--- config.mk ---
export PLATFORM = asap7
export DESIGN_NAME = env_ctrl_multi_flat
export DESIGN_NICKNAME = d
export VERILOG_FILES = /design/src/rtl/env_ctrl_multi_pkg.sv /design/src/rtl/env_ctrl_multi_if.sv /design/src/rtl/env_cmd_decode.sv /design/src/rtl/env_ctrl_multi.sv /design/src/flat_wrapper.sv
export SDC_FILE = /design/constraint.sdc
export NUM_CORES = 1
export LEC_CHECK = 0
export BUFFER_PORTS_ARGS = -buffer_cell BUFx2_ASAP7_75t_R
export CORE_ASPECT_RATIO = 1.5
export CORE_MARGIN = 1
export CORE_UTILIZATION = 43
export CORNER = WC
export CTS_CLUSTER_SIZE = 40
export DETAILED_ROUTE_END_ITERATION = 12
export MAX_ROUTING_LAYER = M5
export SYNTH_ARGS = -nofsm -noshare
export SYNTH_HDL_FRONTEND = slang
export SYNTH_SLANG_ARGS = --single-unit
--- constraint.sdc ---
# times in ps, capacitances in fF
create_clock -name clk -period 2550 [get_ports clk]
set_input_delay 0 -clock clk [delete_from_list [all_inputs] [get_ports clk]]
set_output_delay 0 -clock clk [all_outputs]
set_load 5 [all_outputs]
--- src/rtl/env_ctrl_multi_pkg.sv ---
`default_nettype none
// +----------------------------------------------------------------------------+
// | Module      : env_ctrl_multi_pkg                                           |
// | Description : Shared FSM states, mode codes, ASCII command constants and    |
// |               the decoded-command record for the environment controller.   |
// | Revision    : 1.0                                                          |
// +----------------------------------------------------------------------------+
package env_ctrl_multi_pkg;

  typedef enum logic [1:0] {
    ST_IDLE   = 2'd0,
    ST_REQ    = 2'd1,
    ST_EVAL   = 2'd2,
    ST_REPORT = 2'd3
  } state_t;

  typedef enum logic [1:0] {
    MODE_AUTO      = 2'd0,
    MODE_FORCE_OFF = 2'd1,
    MODE_FORCE_ON  = 2'd2
  } mode_t;

  typedef enum logic [1:0] {
    OP_NONE = 2'd0,
    OP_HI   = 2'd1,
    OP_LO   = 2'd2,
    OP_MODE = 2'd3
  } op_t;

  localparam logic [7:0] c_ascii_h = 8'h48;
  localparam logic [7:0] c_ascii_l = 8'h4C;
  localparam logic [7:0] c_ascii_m = 8'h4D;
  localparam logic [7:0] c_ascii_0 = 8'h30;

  typedef struct packed {
    op_t        op;
    logic [2:0] ch;
    logic [7:0] value;
    logic       err;
  } cmd_t;

  function automatic logic is_digit(input logic [7:0] b);
    return (b >= 8'h30) && (b <= 8'h39);
  endfunction

endpackage
`default_nettype wire

--- src/rtl/env_ctrl_multi_if.sv ---
`default_nettype none
// +----------------------------------------------------------------------------+
// | Module      : env_ctrl_multi_if                                            |
// | Description : Sensor, UART and display/actuator signals of the controller. |
// | Revision    : 1.0                                                          |
// +----------------------------------------------------------------------------+
interface env_ctrl_multi_if #(
  parameter int N_CH = 2
);
  logic                 sense_req;
  logic                 sense_ready;
  logic [N_CH*8-1:0]    sample_vals;
  logic                 rx_valid;
  logic [7:0]           rx_cmd;
  logic [7:0]           rx_ch;
  logic [7:0]           rx_val0;
  logic [7:0]           rx_val1;
  logic                 tx_req;
  logic                 tx_done;
  logic [N_CH*8-1:0]    snapshot;
  logic                 frame_valid;
  logic [N_CH-1:0]      act;
  logic [1:0]           fault;
  logic                 cmd_err;

  // master is the controller; slave is the surrounding sensor/UART/display side
  modport master (
    output sense_req, tx_req, snapshot, frame_valid, act, fault, cmd_err,
    input  sense_ready, sample_vals, rx_valid, rx_cmd, rx_ch, rx_val0, rx_val1, tx_done
  );

  modport slave (
    input  sense_req, tx_req, snapshot, frame_valid, act, fault, cmd_err,
    output sense_ready, sample_vals, rx_valid, rx_cmd, rx_ch, rx_val0, rx_val1, tx_done
  );
endinterface
`default_nettype wire

--- src/rtl/env_cmd_decode.sv ---
`default_nettype none
// +----------------------------------------------------------------------------+
// | Module      : env_cmd_decode                                               |
// | Description : Combinational decode of a 4-byte ASCII command into          |
// |               {op, ch, value, err}; range checks against live thresholds   |
// |               are done by the owner of the threshold registers.            |
// | Revision    : 1.0                                                          |
// +----------------------------------------------------------------------------+
module env_cmd_decode
  import env_ctrl_multi_pkg::*;
#(
  parameter int N_CH = 2
) (
  input  logic [7:0] i_cmd,
  input  logic [7:0] i_ch,
  input  logic [7:0] i_val0,
  input  logic [7:0] i_val1,
  output cmd_t       o_dec
);

  logic [7:0] w_d0;
  logic [7:0] w_d1;
  logic       w_ch_ok;
  logic       w_dig0;
  logic       w_dig1;

  assign w_d0    = i_val0 - c_ascii_0;
  assign w_d1    = i_val1 - c_ascii_0;
  assign w_ch_ok = (i_ch >= c_ascii_0) && (i_ch < (c_ascii_0 + 8'(N_CH)));
  assign w_dig0  = is_digit(i_val0);
  assign w_dig1  = is_digit(i_val1);

  always_comb begin
    o_dec.op    = OP_NONE;
    o_dec.ch    = i_ch[2:0];  // '0'..'7' carry the index in their low bits
    o_dec.value = 8'd0;
    o_dec.err   = 1'b1;
    case (i_cmd)
      c_ascii_h, c_ascii_l: begin
        o_dec.op    = (i_cmd == c_ascii_h) ? OP_HI : OP_LO;
        o_dec.value = 8'(w_d0 * 8'd10) + w_d1;
        o_dec.err   = !(w_ch_ok && w_dig0 && w_dig1);
      end
      c_ascii_m: begin
        o_dec.op    = OP_MODE;
        o_dec.value = w_d1;
        o_dec.err   = !(w_ch_ok && w_dig1 && (w_d1 <= 8'd2));
      end
      default: ;
    endcase
  end

endmodule
`default_nettype wire

--- src/rtl/env_ctrl_multi.sv ---
`default_nettype none
// +----------------------------------------------------------------------------+
// | Module      : env_ctrl_multi                                               |
// | Description : Periodic sample / per-channel hysteresis / UART report       |
// |               controller with runtime-programmable thresholds and modes.   |
// | Revision    : 1.0                                                          |
// +----------------------------------------------------------------------------+
module env_ctrl_multi
  import env_ctrl_multi_pkg::*;
#(
  parameter int                N_CH     = 2,
  parameter int                INTERVAL = 1_000_000,
  parameter int                TIMEOUT  = 50_000,
  parameter logic [N_CH-1:0]   POLARITY = 2'b01,
  parameter logic [N_CH*8-1:0] DEF_LO   = {8'd10, 8'd0},
  parameter logic [N_CH*8-1:0] DEF_HI   = {8'd35, 8'd18}
) (
  input  logic              clk,
  input  logic              rst_n,
  env_ctrl_multi_if.master  bus
);

  localparam logic [31:0] c_interval_m1 = 32'(INTERVAL - 1);
  localparam logic [31:0] c_timeout_m1  = 32'(TIMEOUT - 1);
  localparam logic [2:0]  c_last_idx    = 3'(N_CH - 1);

  state_t            r_state;
  logic [31:0]       r_int_cnt;
  logic [31:0]       r_to_cnt;
  logic [2:0]        r_idx;
  logic              r_sense_req;
  logic              r_tx_req;
  logic              r_frame_valid;
  logic              r_cmd_err;
  logic [1:0]        r_fault;
  logic [N_CH*8-1:0] r_snapshot;
  logic [N_CH-1:0]   w_act;
  logic [N_CH-1:0]   w_range_err;
  cmd_t              w_dec;

  env_cmd_decode #(
    .N_CH (N_CH)
  ) u_dec (
    .i_cmd  (bus.rx_cmd),
    .i_ch   (bus.rx_ch),
    .i_val0 (bus.rx_val0),
    .i_val1 (bus.rx_val1),
    .o_dec  (w_dec)
  );

  always_ff @(posedge clk or negedge rst_n) begin
    if (!rst_n) begin
      r_state       <= ST_IDLE;
      r_int_cnt     <= 32'd0;
      r_to_cnt      <= 32'd0;
      r_idx         <= 3'd0;
      r_sense_req   <= 1'b0;
      r_tx_req      <= 1'b0;
      r_frame_valid <= 1'b0;
      r_fault       <= 2'b00;
      r_snapshot    <= '0;
    end else begin
      r_frame_valid <= 1'b0;
      case (r_state)
        ST_IDLE: begin
          if (r_int_cnt == c_interval_m1) begin
            r_state     <= ST_REQ;
            r_sense_req <= 1'b1;
            r_to_cnt    <= 32'd0;
          end else begin
            r_int_cnt <= r_int_cnt + 32'd1;
          end
        end
        ST_REQ: begin
          if (bus.sense_ready) begin
            r_snapshot  <= bus.sample_vals;
            r_fault[0]  <= 1'b0;
            r_sense_req <= 1'b0;
            r_idx       <= 3'd0;
            r_state     <= ST_EVAL;
          end else if (r_to_cnt == c_timeout_m1) begin
            // Sensor gave up: skip evaluation, keep last snapshot and actuators
            r_fault[0]    <= 1'b1;
            r_sense_req   <= 1'b0;
            r_tx_req      <= 1'b1;
            r_frame_valid <= 1'b1;
            r_to_cnt      <= 32'd0;
            r_state       <= ST_REPORT;
          end else begin
            r_to_cnt <= r_to_cnt + 32'd1;
          end
        end
        ST_EVAL: begin
          if (r_idx == c_last_idx) begin
            r_tx_req      <= 1'b1;
            r_frame_valid <= 1'b1;
            r_to_cnt      <= 32'd0;
            r_state       <= ST_REPORT;
          end else begin
            r_idx <= r_idx + 3'd1;
          end
        end
        ST_REPORT: begin
          if (bus.tx_done) begin
            r_fault[1] <= 1'b0;
            r_tx_req   <= 1'b0;
            r_int_cnt  <= 32'd0;
            r_state    <= ST_IDLE;
          end else if (r_to_cnt == c_timeout_m1) begin
            r_fault[1] <= 1'b1;
            r_tx_req   <= 1'b0;
            r_int_cnt  <= 32'd0;
            r_state    <= ST_IDLE;
          end else begin
            r_to_cnt <= r_to_cnt + 32'd1;
          end
        end
        default: r_state <= ST_IDLE;
      endcase
    end
  end

  always_ff @(posedge clk or negedge rst_n) begin
    if (!rst_n) begin
      r_cmd_err <= 1'b0;
    end else begin
      r_cmd_err <= bus.rx_valid && (w_dec.err || (|w_range_err));
    end
  end

  for (genvar i = 0; i < N_CH; i++) begin : g_ch
    logic [7:0] r_lo;
    logic [7:0] r_hi;
    logic [1:0] r_mode;
    logic       r_act;
    logic [7:0] w_val;
    logic [1:0] w_mode_nxt;
    logic       w_sel;
    logic       w_wr_hi;
    logic       w_wr_lo;
    logic       w_eval;

    assign w_val   = r_snapshot[8*i +: 8];
    assign w_sel   = bus.rx_valid && !w_dec.err && (w_dec.ch == 3'(i));
    assign w_wr_hi = w_sel && (w_dec.op == OP_HI) && (w_dec.value >= r_lo);
    assign w_wr_lo = w_sel && (w_dec.op == OP_LO) && (w_dec.value <= r_hi);
    assign w_range_err[i] = w_sel &&
                            (((w_dec.op == OP_HI) && (w_dec.value < r_lo)) ||
                             ((w_dec.op == OP_LO) && (w_dec.value > r_hi)));
    // Forced modes take effect on the same edge that stores the new mode
    assign w_mode_nxt = (w_sel && (w_dec.op == OP_MODE)) ? w_dec.value[1:0] : r_mode;
    assign w_eval     = (r_state == ST_EVAL) && (r_idx == 3'(i));

    always_ff @(posedge clk or negedge rst_n) begin
      if (!rst_n) begin
        r_lo   <= DEF_LO[8*i +: 8];
        r_hi   <= DEF_HI[8*i +: 8];
        r_mode <= MODE_AUTO;
        r_act  <= 1'b0;
      end else begin
        if (w_wr_hi) r_hi <= w_dec.value;
        if (w_wr_lo) r_lo <= w_dec.value;
        r_mode <= w_mode_nxt;
        if (w_mode_nxt == MODE_FORCE_OFF) begin
          r_act <= 1'b0;
        end else if (w_mode_nxt == MODE_FORCE_ON) begin
          r_act <= 1'b1;
        end else if (w_eval) begin
          if (POLARITY[i]) begin
            if (w_val > r_hi)      r_act <= 1'b1;
            else if (w_val < r_lo) r_act <= 1'b0;
          end else begin
            if (w_val < r_lo)      r_act <= 1'b1;
            else if (w_val > r_hi) r_act <= 1'b0;
          end
        end
      end
    end

    assign w_act[i] = r_act;
  end : g_ch

  assign bus.sense_req   = r_sense_req;
  assign bus.tx_req      = r_tx_req;
  assign bus.snapshot    = r_snapshot;
  assign bus.frame_valid = r_frame_valid;
  assign bus.act         = w_act;
  assign bus.fault       = r_fault;
  assign bus.cmd_err     = r_cmd_err;

endmodule
`default_nettype wire
--- src/flat_wrapper.sv ---
// flat-port wrapper written by rule: the top's interface ports become plain ports
module env_ctrl_multi_flat import env_ctrl_multi_pkg::*;
#(
  parameter int                N_CH     = 2,
  parameter int                INTERVAL = 1_000_000,
  parameter int                TIMEOUT  = 50_000,
  parameter logic [N_CH-1:0]   POLARITY = 2'b01,
  parameter logic [N_CH*8-1:0] DEF_LO   = {8'd10, 8'd0},
  parameter logic [N_CH*8-1:0] DEF_HI   = {8'd35, 8'd18}
)
  (clk, rst_n, bus_sense_req, bus_tx_req, bus_snapshot, bus_frame_valid, bus_act, bus_fault, bus_cmd_err, bus_sense_ready, bus_sample_vals, bus_rx_valid, bus_rx_cmd, bus_rx_ch, bus_rx_val0, bus_rx_val1, bus_tx_done);
  env_ctrl_multi_if #(.N_CH(N_CH)) bus_i ();
  input  logic clk;
  input  logic rst_n;
  output wire logic [$bits(bus_i.sense_req)-1:0] bus_sense_req;
  output wire logic [$bits(bus_i.tx_req)-1:0] bus_tx_req;
  output wire logic [$bits(bus_i.snapshot)-1:0] bus_snapshot;
  output wire logic [$bits(bus_i.frame_valid)-1:0] bus_frame_valid;
  output wire logic [$bits(bus_i.act)-1:0] bus_act;
  output wire logic [$bits(bus_i.fault)-1:0] bus_fault;
  output wire logic [$bits(bus_i.cmd_err)-1:0] bus_cmd_err;
  input wire logic [$bits(bus_i.sense_ready)-1:0] bus_sense_ready;
  input wire logic [$bits(bus_i.sample_vals)-1:0] bus_sample_vals;
  input wire logic [$bits(bus_i.rx_valid)-1:0] bus_rx_valid;
  input wire logic [$bits(bus_i.rx_cmd)-1:0] bus_rx_cmd;
  input wire logic [$bits(bus_i.rx_ch)-1:0] bus_rx_ch;
  input wire logic [$bits(bus_i.rx_val0)-1:0] bus_rx_val0;
  input wire logic [$bits(bus_i.rx_val1)-1:0] bus_rx_val1;
  input wire logic [$bits(bus_i.tx_done)-1:0] bus_tx_done;
  assign bus_sense_req = bus_i.sense_req;
  assign bus_tx_req = bus_i.tx_req;
  assign bus_snapshot = bus_i.snapshot;
  assign bus_frame_valid = bus_i.frame_valid;
  assign bus_act = bus_i.act;
  assign bus_fault = bus_i.fault;
  assign bus_cmd_err = bus_i.cmd_err;
  assign bus_i.sense_ready = bus_sense_ready;
  assign bus_i.sample_vals = bus_sample_vals;
  assign bus_i.rx_valid = bus_rx_valid;
  assign bus_i.rx_cmd = bus_rx_cmd;
  assign bus_i.rx_ch = bus_rx_ch;
  assign bus_i.rx_val0 = bus_rx_val0;
  assign bus_i.rx_val1 = bus_rx_val1;
  assign bus_i.tx_done = bus_tx_done;
  env_ctrl_multi #(.N_CH(N_CH), .INTERVAL(INTERVAL), .TIMEOUT(TIMEOUT), .POLARITY(POLARITY), .DEF_LO(DEF_LO), .DEF_HI(DEF_HI)) u_core (.clk(clk), .rst_n(rst_n), .bus(bus_i));
endmodule
--- asap7_excerpts/config.mk ---
# From asap7/config.mk (excerpt)
# The design's config.mk overrides what is set with ?=.
export DONT_USE_CELLS          = *x1p*_ASAP7* *xp*_ASAP7*
export DONT_USE_CELLS          += SDF* ICG*
export PLACE_DENSITY ?= 0.60
export MIN_ROUTING_LAYER       ?= M2
export MIN_CLK_ROUTING_LAYER   ?= M4
export MAX_ROUTING_LAYER       ?= M7
--- asap7_excerpts/tech.lef ---
# From asap7/lef/asap7_tech_1x_201209.lef (excerpt)
LAYER M2
  TYPE ROUTING ;
  DIRECTION HORIZONTAL ;
  WIDTH 0.018 ;
  PITCH 0.045 0.036 ;
END M2
LAYER M3
  TYPE ROUTING ;
  DIRECTION VERTICAL ;
  PITCH 0.036 ;
  WIDTH 0.018 ;
END M3
LAYER M4
  TYPE ROUTING ;
  DIRECTION HORIZONTAL ;
  PITCH 0.048 ;
  WIDTH 0.024 ;
END M4
LAYER M5
  TYPE ROUTING ;
  DIRECTION VERTICAL ;
  PITCH 0.048 ;
  WIDTH 0.024 ;
END M5
LAYER M6
  TYPE ROUTING ;
  DIRECTION HORIZONTAL ;
  PITCH 0.064 ;
  WIDTH 0.032 ;
END M6
LAYER M7
  TYPE ROUTING ;
  DIRECTION VERTICAL ;
  PITCH 0.064 ;
  WIDTH 0.032 ;
  TYPE ROUTING ;
  DIRECTION VERTICAL ;
END M7
# From asap7/lef/asap7sc7p5t_28_R_1x_220121a.lef (excerpt)
SITE asap7sc7p5t
  CLASS CORE ;
  SIZE 0.054 BY 0.270 ;
END asap7sc7p5t
--- asap7_excerpts/setRC.tcl ---
# From asap7/setRC.tcl (excerpt)
# Resistance in kohm and capacitance in fF, per um of wire. Final timing uses extracted values instead.
set_layer_rc -layer M2 -resistance 4.62311E-02 -capacitance 1.84542E-01
set_layer_rc -layer M3 -resistance 3.63251E-02 -capacitance 1.53955E-01
set_layer_rc -layer M4 -resistance 2.03083E-02 -capacitance 1.89434E-01
set_layer_rc -layer M5 -resistance 1.93005E-02 -capacitance 1.71593E-01
set_layer_rc -layer M6 -resistance 1.18619E-02 -capacitance 1.76146E-01
set_layer_rc -layer M7 -resistance 1.25311E-02 -capacitance 1.47030E-01
set_wire_rc -signal -resistance 3.23151E-02 -capacitance 1.73323E-01
set_wire_rc -clock -resistance 5.13971E-02 -capacitance 1.44549E-01
--- asap7_excerpts/cells.lib ---
/* An excerpt, not the whole library; the values are those that the flow read. Cells: for some kinds
   of gate, the type with the most total area after synthesis of run 1. It also covers part of the
   worst setup path after synthesis of run 1. Some of that path's arcs have their delay table, with
   only the index points near the path's slews and loads. Of an arc's conditions, only those that
   set its delay on the path are kept. Further tables are examples, with their first few index
   points only. Units and nominal conditions, the same in each file, are given once. Everything else
   is left out. */
/* asap7/lib/NLDM/asap7sc7p5t_AO_RVT_SS_nldm_211120.lib.gz */
library (asap7sc7p5t_AO_RVT_SS_nldm_211120) {
  delay_model : table_lookup;
  capacitive_load_unit (1,ff);
  leakage_power_unit : "1pW";
  time_unit : "1ps";
  voltage_unit : "1V";
  nom_temperature : 100;
  nom_voltage : 0.63;
  operating_conditions (PVT_0P63V_100C) {
    process : 1;
    temperature : 100;
    voltage : 0.63;
  }
  lu_table_template (delay_template_7x7_x1) {
    variable_1 : input_net_transition;
    variable_2 : total_output_net_capacitance;
  }
  cell (AO22x1_ASAP7_75t_R) {
    area : 0.13122;
    pin (Y) {
      direction : output;
      function : "(A1 * A2) + (B1 * B2)";
      timing () {
        related_pin : "B1";
        timing_sense : positive_unate;
        timing_type : combinational;
        when : "(!A1 * A2 * B2)";
        cell_fall (delay_template_7x7_x1) {
          index_1 ("10, 20");
          index_2 ("0.72, 1.44");
          values ( \
            "38.6059, 43.6592", \
            "41.4585, 46.5315" \
          );
        }
      }
    }
    pin (A1) {
      direction : input;
      capacitance : 0.347415;
    }
    pin (A2) {
      direction : input;
      capacitance : 0.380679;
    }
    pin (B1) {
      direction : input;
      capacitance : 0.36981;
    }
    pin (B2) {
      direction : input;
      capacitance : 0.395381;
    }
  }
}
/* asap7/lib/NLDM/asap7sc7p5t_INVBUF_RVT_SS_nldm_220122.lib.gz */
library (asap7sc7p5t_INVBUF_RVT_SS_nldm_211120) {
  lu_table_template (delay_template_7x7_x1) {
    variable_1 : input_net_transition;
    variable_2 : total_output_net_capacitance;
  }
  cell (BUFx2_ASAP7_75t_R) {
    area : 0.0729;
    pin (Y) {
      direction : output;
      function : "A";
      timing () {
        related_pin : "A";
        timing_sense : positive_unate;
        timing_type : combinational;
        cell_rise (delay_template_7x7_x1) {
          index_1 ("80, 160");
          index_2 ("2.88, 5.76, 11.52");
          values ( \
            "52.3365, 62.1418, 80.8792", \
            "66.7068, 76.5867, 95.437" \
          );
        }
      }
    }
    pin (A) {
      direction : input;
      capacitance : 0.5065;
    }
  }
  cell (INVx1_ASAP7_75t_R) {
    area : 0.04374;
    pin (Y) {
      direction : output;
      function : "!A";
      timing () {
        related_pin : "A";
        timing_sense : negative_unate;
        timing_type : combinational;
        cell_fall (delay_template_7x7_x1) {
          index_1 ("40, 80");
          index_2 ("1.44, 2.88");
          values ( \
            "23.5335, 31.9242", \
            "32.2549, 44.0278" \
          );
        }
      }
    }
    pin (A) {
      direction : input;
      capacitance : 0.578766;
    }
  }
}
/* asap7/lib/NLDM/asap7sc7p5t_OA_RVT_SS_nldm_211120.lib.gz */
library (asap7sc7p5t_OA_RVT_SS_nldm_211120) {
  cell (OA21x2_ASAP7_75t_R) {
    area : 0.10206;
    leakage_power () {
      value : 2495.68;
    }
    pin (Y) {
      direction : output;
      function : "(A1 * B) + (A2 * B)";
    }
    pin (A1) {
      direction : input;
      capacitance : 0.513005;
    }
    pin (A2) {
      direction : input;
      capacitance : 0.542924;
    }
    pin (B) {
      direction : input;
      capacitance : 0.531608;
    }
  }
}
/* asap7/lib/NLDM/asap7sc7p5t_SEQ_RVT_SS_nldm_220123.lib */
library (asap7sc7p5t_SEQ_RVT_SS_nldm_220123) {
  power_lut_template (passive_power_template_7x1) {
    variable_1 : input_transition_time;
  }
  cell (DFFASRHQNx1_ASAP7_75t_R) {
    area : 0.37908;
    leakage_power () {
      value : 4004.39;
    }
    pin (QN) {
      direction : output;
      function : "IQN";
    }
    pin (CLK) {
      direction : input;
      capacitance : 0.433982;
      internal_power () {
        when : "(!D * !RESETN * !SETN * !QN)";
        rise_power (passive_power_template_7x1) {
          index_1 ("5, 10");
          values ( \
            "0.212268, 0.210696" \
          );
        }
      }
    }
    pin (D) {
      direction : input;
      capacitance : 0.527811;
    }
    pin (RESETN) {
      direction : input;
      capacitance : 0.704025;
    }
    pin (SETN) {
      direction : input;
      capacitance : 1.02641;
    }
    ff (IQN,IQNN) {
      clear : "!SETN";
      clocked_on : "CLK";
      next_state : "!D";
      preset : "!RESETN";
    }
  }
}
/* asap7/lib/NLDM/asap7sc7p5t_SIMPLE_RVT_SS_nldm_211120.lib.gz */
library (asap7sc7p5t_SIMPLE_RVT_SS_nldm_211120) {
  lu_table_template (delay_template_7x7_x1) {
    variable_1 : input_net_transition;
    variable_2 : total_output_net_capacitance;
  }
  power_lut_template (power_template_7x7_x1) {
    variable_1 : input_transition_time;
    variable_2 : total_output_net_capacitance;
  }
  cell (AND2x2_ASAP7_75t_R) {
    area : 0.08748;
    pin (Y) {
      direction : output;
      function : "(A * B)";
      timing () {
        related_pin : "A";
        timing_sense : positive_unate;
        timing_type : combinational;
        cell_fall (delay_template_7x7_x1) {
          index_1 ("10, 20");
          index_2 ("1.44, 2.88, 5.76");
          values ( \
            "31.3607, 36.1011, 44.1189", \
            "34.9035, 39.6551, 47.6741" \
          );
        }
      }
    }
    pin (A) {
      direction : input;
      capacitance : 0.447496;
    }
    pin (B) {
      direction : input;
      capacitance : 0.490388;
    }
  }
  cell (AND3x1_ASAP7_75t_R) {
    area : 0.08748;
    leakage_power () {
      value : 1507.8;
    }
    pin (Y) {
      direction : output;
      function : "(A * B * C)";
    }
    pin (A) {
      direction : input;
      capacitance : 0.548668;
    }
    pin (B) {
      direction : input;
      capacitance : 0.511133;
    }
    pin (C) {
      direction : input;
      capacitance : 0.510343;
    }
  }
  cell (FAx1_ASAP7_75t_R) {
    area : 0.20412;
    pin (CON) {
      direction : output;
      function : "(!A * !B) + (!A * !CI) + (!B * !CI)";
      timing () {
        related_pin : "CI";
        timing_sense : negative_unate;
        timing_type : combinational;
        when : "(!A * B)";
        cell_rise (delay_template_7x7_x1) {
          index_1 ("10, 20, 40");
          index_2 ("0.72, 1.44");
          values ( \
            "29.31, 38.8267", \
            "32.0129, 41.5366", \
            "38.159, 47.5405" \
          );
        }
      }
    }
    pin (SN) {
      direction : output;
      function : "(A * B * !CI) + (A * !B * CI) + (!A * B * CI) + (!A * !B * !CI)";
    }
    pin (A) {
      direction : input;
      capacitance : 1.68142;
    }
    pin (B) {
      direction : input;
      capacitance : 1.83977;
    }
    pin (CI) {
      direction : input;
      capacitance : 1.3961;
    }
  }
  cell (NAND2x1_ASAP7_75t_R) {
    area : 0.08748;
    leakage_power () {
      value : 1019.9;
    }
    pin (Y) {
      direction : output;
      function : "(!A) + (!B)";
      internal_power () {
        related_pin : "B";
        rise_power (power_template_7x7_x1) {
          index_1 ("5, 10, 20");
          index_2 ("0.72, 1.44");
          values ( \
            "0.154834, 0.159677", \
            "0.148475, 0.154539", \
            "0.143537, 0.146808" \
          );
        }
      }
    }
    pin (A) {
      direction : input;
      capacitance : 0.924899;
    }
    pin (B) {
      direction : input;
      capacitance : 0.924444;
    }
  }
  cell (OR3x1_ASAP7_75t_R) {
    area : 0.08748;
    leakage_power () {
      value : 1201.74;
    }
    pin (Y) {
      direction : output;
      function : "(A) + (B) + (C)";
    }
    pin (A) {
      direction : input;
      capacitance : 0.549179;
    }
    pin (B) {
      direction : input;
      capacitance : 0.510903;
    }
    pin (C) {
      direction : input;
      capacitance : 0.511424;
    }
  }
  cell (XOR2x2_ASAP7_75t_R) {
    area : 0.16038;
    pin (Y) {
      direction : output;
      function : "(A * !B) + (!A * B)";
      timing () {
        related_pin : "B";
        timing_sense : positive_unate;
        timing_type : combinational;
        when : "!A";
        cell_fall (delay_template_7x7_x1) {
          index_1 ("5, 10");
          index_2 ("1.44, 2.88");
          values ( \
            "40.0681, 45.6265", \
            "41.4099, 46.9765" \
          );
        }
      }
    }
    pin (A) {
      direction : input;
      capacitance : 0.847255;
    }
    pin (B) {
      direction : input;
      capacitance : 0.901156;
    }
  }
}
The excerpt's cells in the synthesized netlist of run 1 --
Instances and area:
- DFFASRHQNx1 | count 129, area of all instances 48.901 um^2
- NAND2x1 | count 61, area of all instances 5.336 um^2
- OR3x1 | count 61, area of all instances 5.336 um^2
- OA21x2 | count 50, area of all instances 5.103 um^2
- AND3x1 | count 54, area of all instances 4.724 um^2
- INVx1 | count 91, area of all instances 3.980 um^2
- AND2x2 | count 42, area of all instances 3.674 um^2
- XOR2x2 | count 22, area of all instances 3.528 um^2
- BUFx2 | count 37, area of all instances 2.697 um^2
- AO22x1 | count 10, area of all instances 1.312 um^2
- FAx1 | count 5, area of all instances 1.021 um^2
- types not in the excerpt (29) | count 291, area of all instances 33.549 um^2
- all cells | count 853, area of all instances 119.162 um^2

Cell delays on the worst setup path before layout of run 1 --
Ideal clock, no wire load.
Start of the path: path kind input to register, input arrival 0.0 ps
Arc by arc:
- XOR2x2 | arc B -> Y, edges fall -> fall, input transition 0.0 ps, load capacitance 1.34 fF, arc delay 38.3 ps
- AND2x2 | arc A -> Y, edges fall -> fall, input transition 18.3 ps, load capacitance 1.40 fF, arc delay 34.2 ps
- FAx1 | arc CI -> CON, edges fall -> rise, input transition 15.3 ps, load capacitance 0.58 fF, arc delay 28.9 ps
- INVx1 | arc A -> Y, edges rise -> fall, input transition 51.1 ps, load capacitance 1.84 fF, arc delay 28.6 ps
- FAx1 | arc B -> SN, edges fall -> fall, input transition 30.4 ps, load capacitance 2.69 fF, arc delay 124.5 ps
- FAx1 | arc B -> CON, edges fall -> rise, input transition 90.1 ps, load capacitance 0.86 fF, arc delay 56.6 ps
- XNOR2x2 | arc B -> Y, edges rise -> fall, input transition 73.3 ps, load capacitance 0.77 fF, arc delay 65.2 ps
- XNOR2x2 | arc B -> Y, edges fall -> rise, input transition 16.2 ps, load capacitance 0.86 fF, arc delay 43.5 ps
- XNOR2x2 | arc B -> Y, edges rise -> fall, input transition 15.8 ps, load capacitance 0.90 fF, arc delay 52.6 ps
- XNOR2x2 | arc A -> Y, edges fall -> fall, input transition 16.3 ps, load capacitance 1.26 fF, arc delay 43.0 ps
- AO22x1 | arc B1 -> Y, edges fall -> fall, input transition 18.1 ps, load capacitance 0.98 fF, arc delay 42.7 ps
- BUFx2 | arc A -> Y, edges fall -> fall, input transition 20.2 ps, load capacitance 6.58 fF, arc delay 47.6 ps
- MAJx2 | arc B -> Y, edges fall -> fall, input transition 39.4 ps, load capacitance 2.05 fF, arc delay 55.6 ps
- NAND3x1 | arc B -> Y, edges fall -> rise, input transition 22.6 ps, load capacitance 6.05 fF, arc delay 58.8 ps
- BUFx2 | arc A -> Y, edges rise -> rise, input transition 105.7 ps, load capacitance 6.19 fF, arc delay 68.2 ps
- OA21x2 | arc A2 -> Y, edges rise -> rise, input transition 51.2 ps, load capacitance 0.53 fF, arc delay 39.8 ps
End of the path: arrival 828.1 ps, data required time 2515.4 ps, path slack 1687.3 ps

==> run metrics, run 1 <==
sequential element share of the synthesized area 0.410; Die ar. ~350 um2; Pwr Density 655 nW/um2; startpoint types flop; share of async-settable or async-resettable flops after synthesis 1.00; most common cell in the netlist DFFASRHQNx1; Yosys cell types 40; Final min period 937 ps; CTS Buf Count 17; unrepaired setup endpoints after global routing no; run status complete, no violations; 1st-pass router iterations 3; vias in the first global route 8442; area growth from synthesis to final layout 21.7%; post-cts hold buffer count slightly below 100; top cells by area in the synthesized netlist DFFASRHQNx1, NAND2x1, OR3x1; area taken by multi-input logic gates 63.5 um2; standard cell area after detailed placement 132 um2; critical path start-end classification reg2reg; LEAKAGE 1680 nW; largest buffer count on any clock path 2; slew of the pin with the lowest slew margin approximately 260 ps; syn avg cell area 0.140 um2; clock tree sinks between 100 and 150; max capacitance violation total 0; fill cell total of the finished layout 1526; Seq. cell area 48.9 um2; GR Overflow Total 0; wire length of the first global-routing pass slightly above 4000 um; Cells after Synth 853; CP Capture Type flop; upper clock frequency limit 1070 MHz; Clock Skew roughly 8.2 ps; Die W roughly 16 um; headroom to the max-slew limit 0.198; netlist area before placement 119 um2; maximum resistive drop on vdd 0.349 mV; Setup-failing EPs final 0; via density per instance 6.72; CP Data Arrival Time 1029 ps; CTS H-tree depth 4; Routed Antenna Nets 0; Tcrit/Tclk final 0.368; proportion of layout cells with a drive suffix above 1 0.365; max-slew violation total from the final report 0; number of stages on the worst hold path 6; worst hold margin 7.48 ps; cell at the root of the clock tree BUFx4; total inserted antenna cells 0; total track usage 0.121; largest net degree at the start of global routing 71; area share of the largest cell type after synthesis 0.410; number of hold-slack violations in the final timing report 0; number of warning messages in the yosys log 1; Std-Cell Rows 75; clock tree from TritonCTS built; Req. time, crit path between 2000 and 3000 ps; post-route standard cell area excluding fillers 145 um2; worst min-delay path category in2reg; main flop type after synthesis DFFASRHQNx1; routed wire length approximately 2600 um; post-detailed-route wirelength per cell 2.00 um; Final TNS setup 0 ps; number of nets in the finished design 1200; post-CTS setup repair buffer count 0; vertical extent of the die 22.4 um; core footprint 274 um2; Initial Utilization 0.434; critical path fanouts, max 24; count of cells along the worst register-to-register path 10; clock latency at the later pin of the worst-skew pair roughly 130 ps; top-level I/O count 77; first-iteration detailed-routing DRC count between 150 and 200; Clk pin slew, worst setup/hold paths 23 ps; final weighted congestion of routability-driven global placement 0.664; count of buffers from port buffering 76; #FFs+latches synth between 100 and 150; Post-synth top cells DFFASRHQNx1, INVx1, NAND2x1, OR3x1, AND3x1; library cell with the largest summed area after synthesis DFFASRHQNx1; number of DRC violations after detailed routing 0; via count 8774; sum of net half-perimeters after detailed placement roughly 1900 um
## logic make-up (layout without fill, tap and decap cells)
logic type      Yosys count  count (layout)  share of synthesized area
simple gates            333             333                      0.256
compound gates          194             194                      0.190
flops                   129             129                      0.410
buf+inv                 129             303                     0.0568
xor+xnor                 37              37                     0.0498
fa+ha+maj                30              30                     0.0361
other cells               1             129                   0.000367
## critical path, cell delays in order (launching register included)
cell,delay (ps)
DFFASRHQNx1,112
OR4x1,88
INVx1,30
AND4x1,90
OAI21x1,70
BUFx2,91
AND2x2,70
NAND2x1,63
INVx1,71
NAND2x1,130
AND3x1,74
## per-layer routing
layer  global-route usage  wire length [um]  part of all wire  vias up
M1                      -                 -                 -     3412
M2                  0.189               954              0.37     5016
M3                  0.214              1470              0.56      285
M4                 0.0164               117             0.045       61
M5                 0.0284                68             0.026        0
M6                      -                 0                 0        0
M7                      -                 0                 0        -
## power breakdown
| group | switching (mW) | internal, mW | leakage (nW) | total [mW] |
|---|---|---|---|---|
| combinational | 0.00684 | 0.00584 | 1290 | 0.0140 |
| sequential | 0.00000478 | 0.0304 | 288 | 0.0307 |
| clock | 0.0199 | 0.0303 | 107 | 0.0503 |
| total | 0.0268 | 0.0665 | 1680 | 0.0950 |
## worst paths after layout
kind | start | to | slack, ps
worst min register to register | u_core.r_to_cnt[3] | u_core.r_to_cnt[3] | 88
worst max register to register | u_core.r_to_cnt[0] | u_core.r_to_cnt[17] | 1613
worst min-delay path | bus_sample_vals[15] | u_core.bus.snapshot[15] | 7
min in group asynchronous | rst_n | u_core.g_ch[1].r_act | 23
worst max-delay path | u_core.r_to_cnt[0] | u_core.r_to_cnt[17] | 1613
max in group asynchronous | rst_n | u_core.g_ch[1].r_lo[1] | 2398
## placed cells by master (no fill, tap or decap), types with 7 or more instances in the layout
cell,Yosys,routed
OA21x2,50,50
XOR2x2,22,22
AND2x2,42,42
NAND2x1,61,61
NOR2x1,35,35
XNOR2x2,15,15
AND3x1,54,54
OR4x1,22,22
AO221x1,8,8
AO22x1,10,10
TIEHIx1,1,129
OA211x2,12,12
AO32x1,7,7
AO21x1,46,46
BUFx2,37,177
AND4x1,15,15
AOI21x1,10,10
OAI21x1,27,27
DFFASRHQNx1,129,129
OR3x1,61,61
MAJx2,25,25
INVx1,91,91
BUFx10,0,20
OR2x2,25,25
## registers in the layout, indices dropped and copies added (netlist names)
| register | cells |
|---|---|
| u_core.g_ch.r_lo | 16 |
| u_core.g_ch.r_hi | 16 |
| u_core.bus.frame_valid | 1 |
| u_core.bus.snapshot | 16 |
| u_core.bus.sense_req | 1 |
| u_core.g_ch.r_mode | 4 |
| u_core.bus.tx_req | 1 |
| u_core.r_to_cnt | 32 |
| u_core.r_int_cnt | 32 |
| u_core.bus.fault | 2 |
| u_core.r_idx | 3 |
| u_core.g_ch.r_act | 2 |
| u_core.bus.cmd_err | 1 |
| u_core.r_state | 2 |
## final cells by class
| class | instances | share of cell area |
|---|---|---|
| clock buffer | 23 | 0.0313 |
| timing repair buffer | 180 | 0.0918 |
| tie | 129 | 0.0389 |
| inverter | 91 | 0.0274 |
| tap | 150 | 0.0302 |
| multi-input combinational | 594 | 0.438 |
| sequential | 129 | 0.337 |
| clock inverter | 9 | 0.00563 |
## through the flow
step	std cells	setup WS [ps]	utilization	power (mW)
finish	1305	1613	0.528	0.0950
global route	1305	1570	0.528	0.0982
CTS	1303	1608	0.528	0.0958
detailed placement	1173	1579	0.482	0.0436
global placement	1173	1592	0.482	0.0436
floorplan	981	1687	-	0.0402
Note: power is estimated with default switching activity, not from simulation.
==> run 2: changes to the inputs <==
- ABC_AREA: unset -> 1
- clock period: 2550 -> 910 ps (I/O delays scaled with it)
==> run 2 against run 1 <==
Effect of this change: non-clock buffer count decreased by 5; critical path depth grew 4; via count increased by 18%; sequential power grew to 3.4 times the previous value; worst hold slack worse by 3.5 ps; area after synthesis rose by 21%; sequential cell count stayed put; sequential share of layout area shrank 5.2 points; critical path type unchanged.
==> run metrics, run 2 <==
run status complete, no violations; startpoint types flop; Routed Antenna Nets 0 (unchanged); main flop type after synthesis DFFASRHQNx1; number of DRC violations after detailed routing 0 (unchanged); sequential group share of total power 0.314 (-0.010); most frequent standard cell in the layout excluding fill and tap cells INVx1; netlist area before placement 144 um2 (+21%); area share of the largest cell type after synthesis 0.339 (-0.0717); clock tree sinks 129 (unchanged); adder-cell share of the synthesized area 0.0125 (-0.0236); area growth from synthesis to final layout 19.0%; Clock Skew 9.86 ps (+1.70 ps); vertical extent of the die 24.4 um (+9.2%); CTS H-tree depth 4 (unchanged); post-CTS setup repair buffer count 0 (unchanged); first-iteration detailed-routing DRC count 162 (-13%); cell at the root of the clock tree BUFx8; worst hold margin 4.01 ps (-3.47 ps); critical path start-end classification reg2reg; share of async-settable or async-resettable flops after synthesis 1.00 (unchanged); Std-Cell Rows 82 (+9.3%); LEAKAGE 1970 nW (+17%); critical path fanouts, max 42 (+75%); CTS Buf Count 17 (unchanged); Die W 17.0 um (+8.8%); largest buffer count on any clock path 2 (unchanged); largest registers ranked by flip-flop count u_core.r_int_cnt x32, u_core.r_to_cnt x32; Clk pin slew, worst setup/hold paths 18 ps (-5 ps); Initial Utilization 0.438 (+0.00341); fill cell total of the finished layout 1887 (+24%); 1st-pass router iterations 3 (unchanged); unrepaired setup endpoints after global routing no; Layout Utilization 0.521 (-0.00784); switching power 0.0906 mW (+240%); Req. time, crit path 988 ps (-1653 ps); Seq. cell area 48.9 um2 (unchanged); Cells after Synth 1136 (+33%); sequential element share of the synthesized area 0.339 (-0.0717); total track usage 0.122 (+0.000971); max capacitance violation total 0 (unchanged); largest net degree at the start of global routing 66 (-7.0%); vias in the first global route 9901 (+17%); number of hold-slack violations in the final timing report 0 (unchanged); proportion of layout cells with a drive suffix above 1 0.248 (-0.116); Pwr Density 1940 nW/um2 (+200%); top cells by area in the synthesized netlist DFFASRHQNx1, NOR2x1, NAND2x1; CP Capture Type flop; Post-synth top cells INVx1, NOR2x1, DFFASRHQNx1; overall power consumption 0.333 mW (+250%); headroom to the max-slew limit 0.315 (+0.117); most common cell in the netlist INVx1; number of placed instances, taps included 1487 (+27%); upper clock frequency limit 1280 MHz (+20%); Yosys cell types 47 (+18%); Net Sw Frac 0.272 (-0.00934); number of non-filler instances in the completed layout 1603 (+23%); syn avg cell area 0.127 um2 (-9.0%); proportion of power drawn by the clock network 0.552 (+0.023); Final TNS setup 0 ps (unchanged); slew of the pin with the lowest slew margin 219 ps (-37.4 ps); clock latency at the later pin of the worst-skew pair 115 ps (-12 ps); CP Data Arrival Time 859 ps (-169 ps); total inserted antenna cells 0 (unchanged); complex-gate fraction of the synthesized area 0.204 (+0.0140); area taken by multi-input logic gates 83.7 um2 (+32%); Final min period 781 ps (-156 ps); via density per instance 6.48 (-3.6%); count of buffers from port buffering 76 (unchanged); number of warning messages in the yosys log 1 (unchanged); Setup-failing EPs final 0 (unchanged); part of the total power dissipated in combinational logic 0.134 (-0.013); commonest non-fill, non-tap cells in the layout INVx1, BUFx2, NOR2x1, DFFASRHQNx1, TIEHIx1; sum of net half-perimeters after detailed placement 2410 um (+27%); simple-gate portion of the synthesized area 0.314 (+0.0574); synthesized-area fraction occupied by xor and xnor cells 0.0492 (-0.000621); top-level I/O count 77 (unchanged); final weighted congestion of routability-driven global placement 0.678 (+2.1%); max-slew violation total from the final report 0 (unchanged); dominant combinational cell family by area after synthesis simple AND/OR/NAND/NOR gates; maximum resistive drop on vdd 1.26 mV (+260%); via count 10400 (+18%); library cell with the largest summed area after synthesis DFFASRHQNx1; internal power of the cells 0.240 mW (+260%); wire length of the first global-routing pass 4910 um (+18%); number of nets in the finished design 1484 (+24%); #FFs+latches synth 129 (unchanged); core footprint 330 um2 (+20%); Die ar. 415 um2 (+19%); GR Overflow Total 0 (unchanged); clock tree from TritonCTS built; post-cts hold buffer count 84 (-14%); post-detailed-route wirelength per cell 1.94 um (-3.1%); Tcrit/Tclk final 0.858 (+0.491); worst min-delay path category in2reg; routed wire length 3110 um (+19%)
[run 2: cell count changes after synthesis, moves of 34 or more]
cell | before | now
INVx1 | 91 | 176
AO21x1 | 46 | 84
NOR2x1 | 35 | 135
AOI21x1 | 10 | 53
OA21x2 | 50 | 16
NAND2x1 | 61 | 119
OR3x1 | 61 | 12
OAI21x1 | 27 | 78
[run 2: layout make-up]
class                           instances  area share
Sequential cell                       129       0.285
Clock inverter                          9     0.00492
Clock buffer                           23      0.0369
Tap cell                              164      0.0278
Timing Repair Buffer                  175      0.0761
Multi-Input combinational cell        786       0.487
Inverter                              188      0.0492
Tie cell                              129      0.0329
[run 2: kinds of logic after synthesis]
| group | Yosys count |
|---|---|
| AO/OA/AOI/OAI | 268 |
| adder cells (fa/ha/maj) | 11 |
| flip-flops | 129 |
| other | 1 |
| buffers and inverters | 220 |
| AND/OR/NAND/NOR | 463 |
| XOR/XNOR | 44 |
[run 2: stage by stage]
| step | cell area, um2 | worst slack [ps] |
|---|---|---|
| 4_1_cts | 172 | 124 |
| 3_3_place_gp | 158 | 80.0 |
| 3_5_place_dp | 158 | 78.6 |
| 2_1_floorplan | 150 | 90.3 |
| 5_1_grt | 172 | 98.9 |
| 6_report | 172 | 129 |
[run 2: critical path, cell delays in order, from the launching register on]
cell and delay (ps):
DFFASRHQNx1 121, NOR2x2 31, NAND2x1 30, NOR2x2 30
INVx1 25, OR4x1 74, NOR2x2 31, NOR2x1 34
NOR2x2 36, INVx3 44, NAND2x2 38, BUFx5 84
INVx2 93, AOI211x1 33, AO21x1 31
[run 2: worst paths after layout]
path	from	to	slack, ps	cells after the start
hold reg to reg	u_core.r_int_cnt[2]	u_core.r_int_cnt[2]	83	1
setup reg to reg	u_core.r_to_cnt[0]	u_core.r_int_cnt[16]	129	14
max in group asynchronous	rst_n	u_core.g_ch[1].r_hi[5]	779	6
hold / removal	bus_rx_ch[0]	u_core.g_ch[0].r_mode[1]	4	6
min in group asynchronous	rst_n	u_core.r_int_cnt[25]	20	5
setup / recovery	u_core.r_to_cnt[0]	u_core.r_int_cnt[16]	129	14
[run 2: power groups by stage]
stage / combinational [mW] / clock (mW) / sequential [mW]
4_1_cts: 0.0446 / 0.187 / 0.105
3_5_place_dp: 0.0407 / 0 / 0.106
6_report: 0.0446 / 0.183 / 0.105
5_1_grt: 0.0471 / 0.192 / 0.105
2_1_floorplan: 0.0306 / 0 / 0.106
3_3_place_gp: 0.0404 / 0 / 0.106
[run 2: metal layers]
metal	GRT usage	part of all wire	vias up	wire [um]
M1	-	-	4141	-
M2	0.183	0.35	5854	1070
M3	0.221	0.57	338	1770
M4	0.0170	0.055	53	170
M5	0.0288	0.030	0	93
M6	-	0	0	0
M7	-	0	-	0
==> run 3: changes to the inputs <==
- BUFFER_PORTS_ARGS: -buffer_cell BUFx2_ASAP7_75t_R -> unset
- DONT_BUFFER_PORTS: unset -> 1
==> run 3 against run 2 <==
Effect of this change: sequential power barely moved; non-clock buffer count shrank 40; worst hold slack better by 4.6 ps; first-iteration DRC count grew 16%; final area decreased by 1.6%; global-route usage hardly changed; sequential share of layout area is 0.46 points higher; utilization down 0.83 points; power down 1.9%; setup slack better by 31 ps; critical path type unchanged; critical endpoint is now u_core.r_to_cnt[9].
==> run metrics, run 3 (synthesis gave the netlist of run 2 again) <==
run status complete, no violations; fill cell total of the finished layout 1829 (-3.1%); top-level I/O count 77 (unchanged); number of DRC violations after detailed routing 0 (unchanged); headroom to the max-slew limit 0.245 (-0.0699); sum of net half-perimeters after detailed placement 2350 um (-2.4%); clock tree from TritonCTS built; worst hold margin 8.62 ps (+4.61 ps); Clock Skew 9.97 ps (+0.115 ps); slew of the pin with the lowest slew margin 242 ps (+22.4 ps); clock tree sinks 129 (unchanged); largest buffer count on any clock path 2 (unchanged); Final TNS setup 0 ps (unchanged); worst min-delay path category in2async; core footprint 330 um2 (unchanged); LEAKAGE 1930 nW (-1.9%); number of non-filler instances in the completed layout 1563 (-2.5%); max capacitance violation total 0 (unchanged); CTS H-tree depth 4 (unchanged); CP Capture Type flop; wire length of the first global-routing pass 4920 um (+0.18%); vias in the first global route 9802 (-1.0%); via density per instance 6.57 (+1.4%); proportion of layout cells with a drive suffix above 1 0.227 (-0.0215); first-iteration detailed-routing DRC count 188 (+16%); vertical extent of the die 24.4 um (unchanged); critical path start-end classification reg2reg; Clk pin slew, worst setup/hold paths 18 ps (about the same); total inserted antenna cells 0 (unchanged); most used cell along the critical path NOR2x2; unrepaired setup endpoints after global routing no; number of nets in the finished design 1444 (-2.7%); count of buffers from port buffering 0 (-100%); CP Data Arrival Time 825 ps (-34 ps); overall power consumption 0.326 mW (-1.9%); most frequent standard cell in the layout excluding fill and tap cells INVx1; Std-Cell Rows 82 (unchanged); upper clock frequency limit 1330 MHz (+4.1%); clock latency at the later pin of the worst-skew pair 115 ps (about the same); cell at the root of the clock tree BUFx8; Initial Utilization 0.438 (unchanged); CP Cell Sequence NOR2x2, NAND2x1, NOR2x2, INVx1, OR4x1, NOR2x2, NOR2x1, NOR2x2, INVx3, NAND2x2, NOR2x2, BUFx6f, OA21x2, AOI21x1; slowest cell on the critical path DFFASRHQNx1; via count 10300 (-1.1%); Routed Antenna Nets 0 (unchanged); critical path fanouts, max 36 (-14%); number of hold-slack violations in the final timing report 0 (unchanged); max-slew violation total from the final report 0 (unchanged); commonest non-fill, non-tap cells in the layout INVx1, NOR2x1, BUFx2, DFFASRHQNx1, TIEHIx1; CTS Buf Count 17 (unchanged); Die W 17.0 um (unchanged); Pwr Density 1930 nW/um2 (-0.36%); maximum resistive drop on vdd 1.12 mV (-11%); Tcrit/Tclk final 0.825 (-0.0335); number of placed instances, taps included 1407 (-5.4%); post-CTS setup repair buffer count 0 (unchanged); startpoint types flop; Die ar. 415 um2 (unchanged); GR Overflow Total 0 (unchanged); Setup-failing EPs final 0 (unchanged); maximum cell stage delay along the critical path 121 ps (about the same); post-detailed-route wirelength per cell 1.97 um (+1.8%); Final min period 751 ps (-30.5 ps); Req. time, crit path 984 ps (-4 ps); final weighted congestion of routability-driven global placement 0.643 (-5.2%); largest net degree at the start of global routing 126 (+91%); register-to-register setup slack 159 ps (+31 ps); total track usage 0.121 (-0.000459); routed wire length 3080 um (-0.77%); 1st-pass router iterations 4 (+1); area growth from synthesis to final layout 17.1%; largest registers ranked by flip-flop count u_core.r_int_cnt x32, u_core.r_to_cnt x32
==> run 3: metal layers <==
metal | global-route usage | wire (um) | up-vias
M4 | 0.0191 | 174 | 43
M6 | - | 0 | 0
M5 | 0.0230 | 54 | 0
M7 | - | 0 | -
M2 | 0.182 | 1070 | 5818
M3 | 0.223 | 1780 | 351
M1 | - | - | 4058
==> run 3: what timing repair did <==
item | in CTS | in global routing
endpoints found under the hold margin | 189 | 1
endpoints found under the setup margin | 0 | 0
hold buffers | 122 | 1
==> run 3: stage by stage <==
stage / util / cell area (um2) / setup slack, ps
after floorplan: - / 150 / 90.3
after global placement: 0.462 / 152 / 86.1
after detailed placement: 0.462 / 152 / 71.9
after CTS: 0.511 / 169 / 157
after global routing: 0.512 / 169 / 125
final: 0.512 / 169 / 159
==> run 3: worst paths after layout <==
check / start / end / cells after the start
max: u_core.r_to_cnt[0] / u_core.r_to_cnt[9] / 14
min: rst_n / u_core.g_ch[0].r_hi[1] / 6
max reg2reg: u_core.r_to_cnt[0] / u_core.r_to_cnt[9] / 14
min reg2reg: u_core.g_ch[1].r_lo[6] / u_core.g_ch[1].r_lo[6] / 1
max in group asynchronous: rst_n / u_core.g_ch[1].r_mode[0] / 7
min in group clk: bus_rx_ch[0] / u_core.bus.cmd_err / 6
==> run 3: cell type report <==
cell class                      instances  area, um2  area share
Tap cell                              164       4.78      0.0283
Multi-Input combinational cell        786       83.7       0.495
Sequential cell                       129       48.9       0.289
Clock buffer                           25       6.46      0.0382
Inverter                              188       8.46      0.0500
Tie cell                              129       5.64      0.0334
Clock inverter                          7      0.569     0.00336
Timing Repair Buffer                  135       10.5      0.0621
==> run 3: worst max-delay path: cells and delay by family, from the launching register on <==
family / cells / cell delay, ps
simple gates: 9 / 383
buf+inv: 3 / 130
flops: 1 / 121
compound gates: 2 / 64
==> run 3: where the power goes <==
part	total, mW	internal (mW)	switching [mW]
Sequential	0.104	0.102	0.00257
Clock	0.181	0.119	0.0613
Combinational	0.0412	0.0174	0.0223
Total	0.326	0.238	0.0862
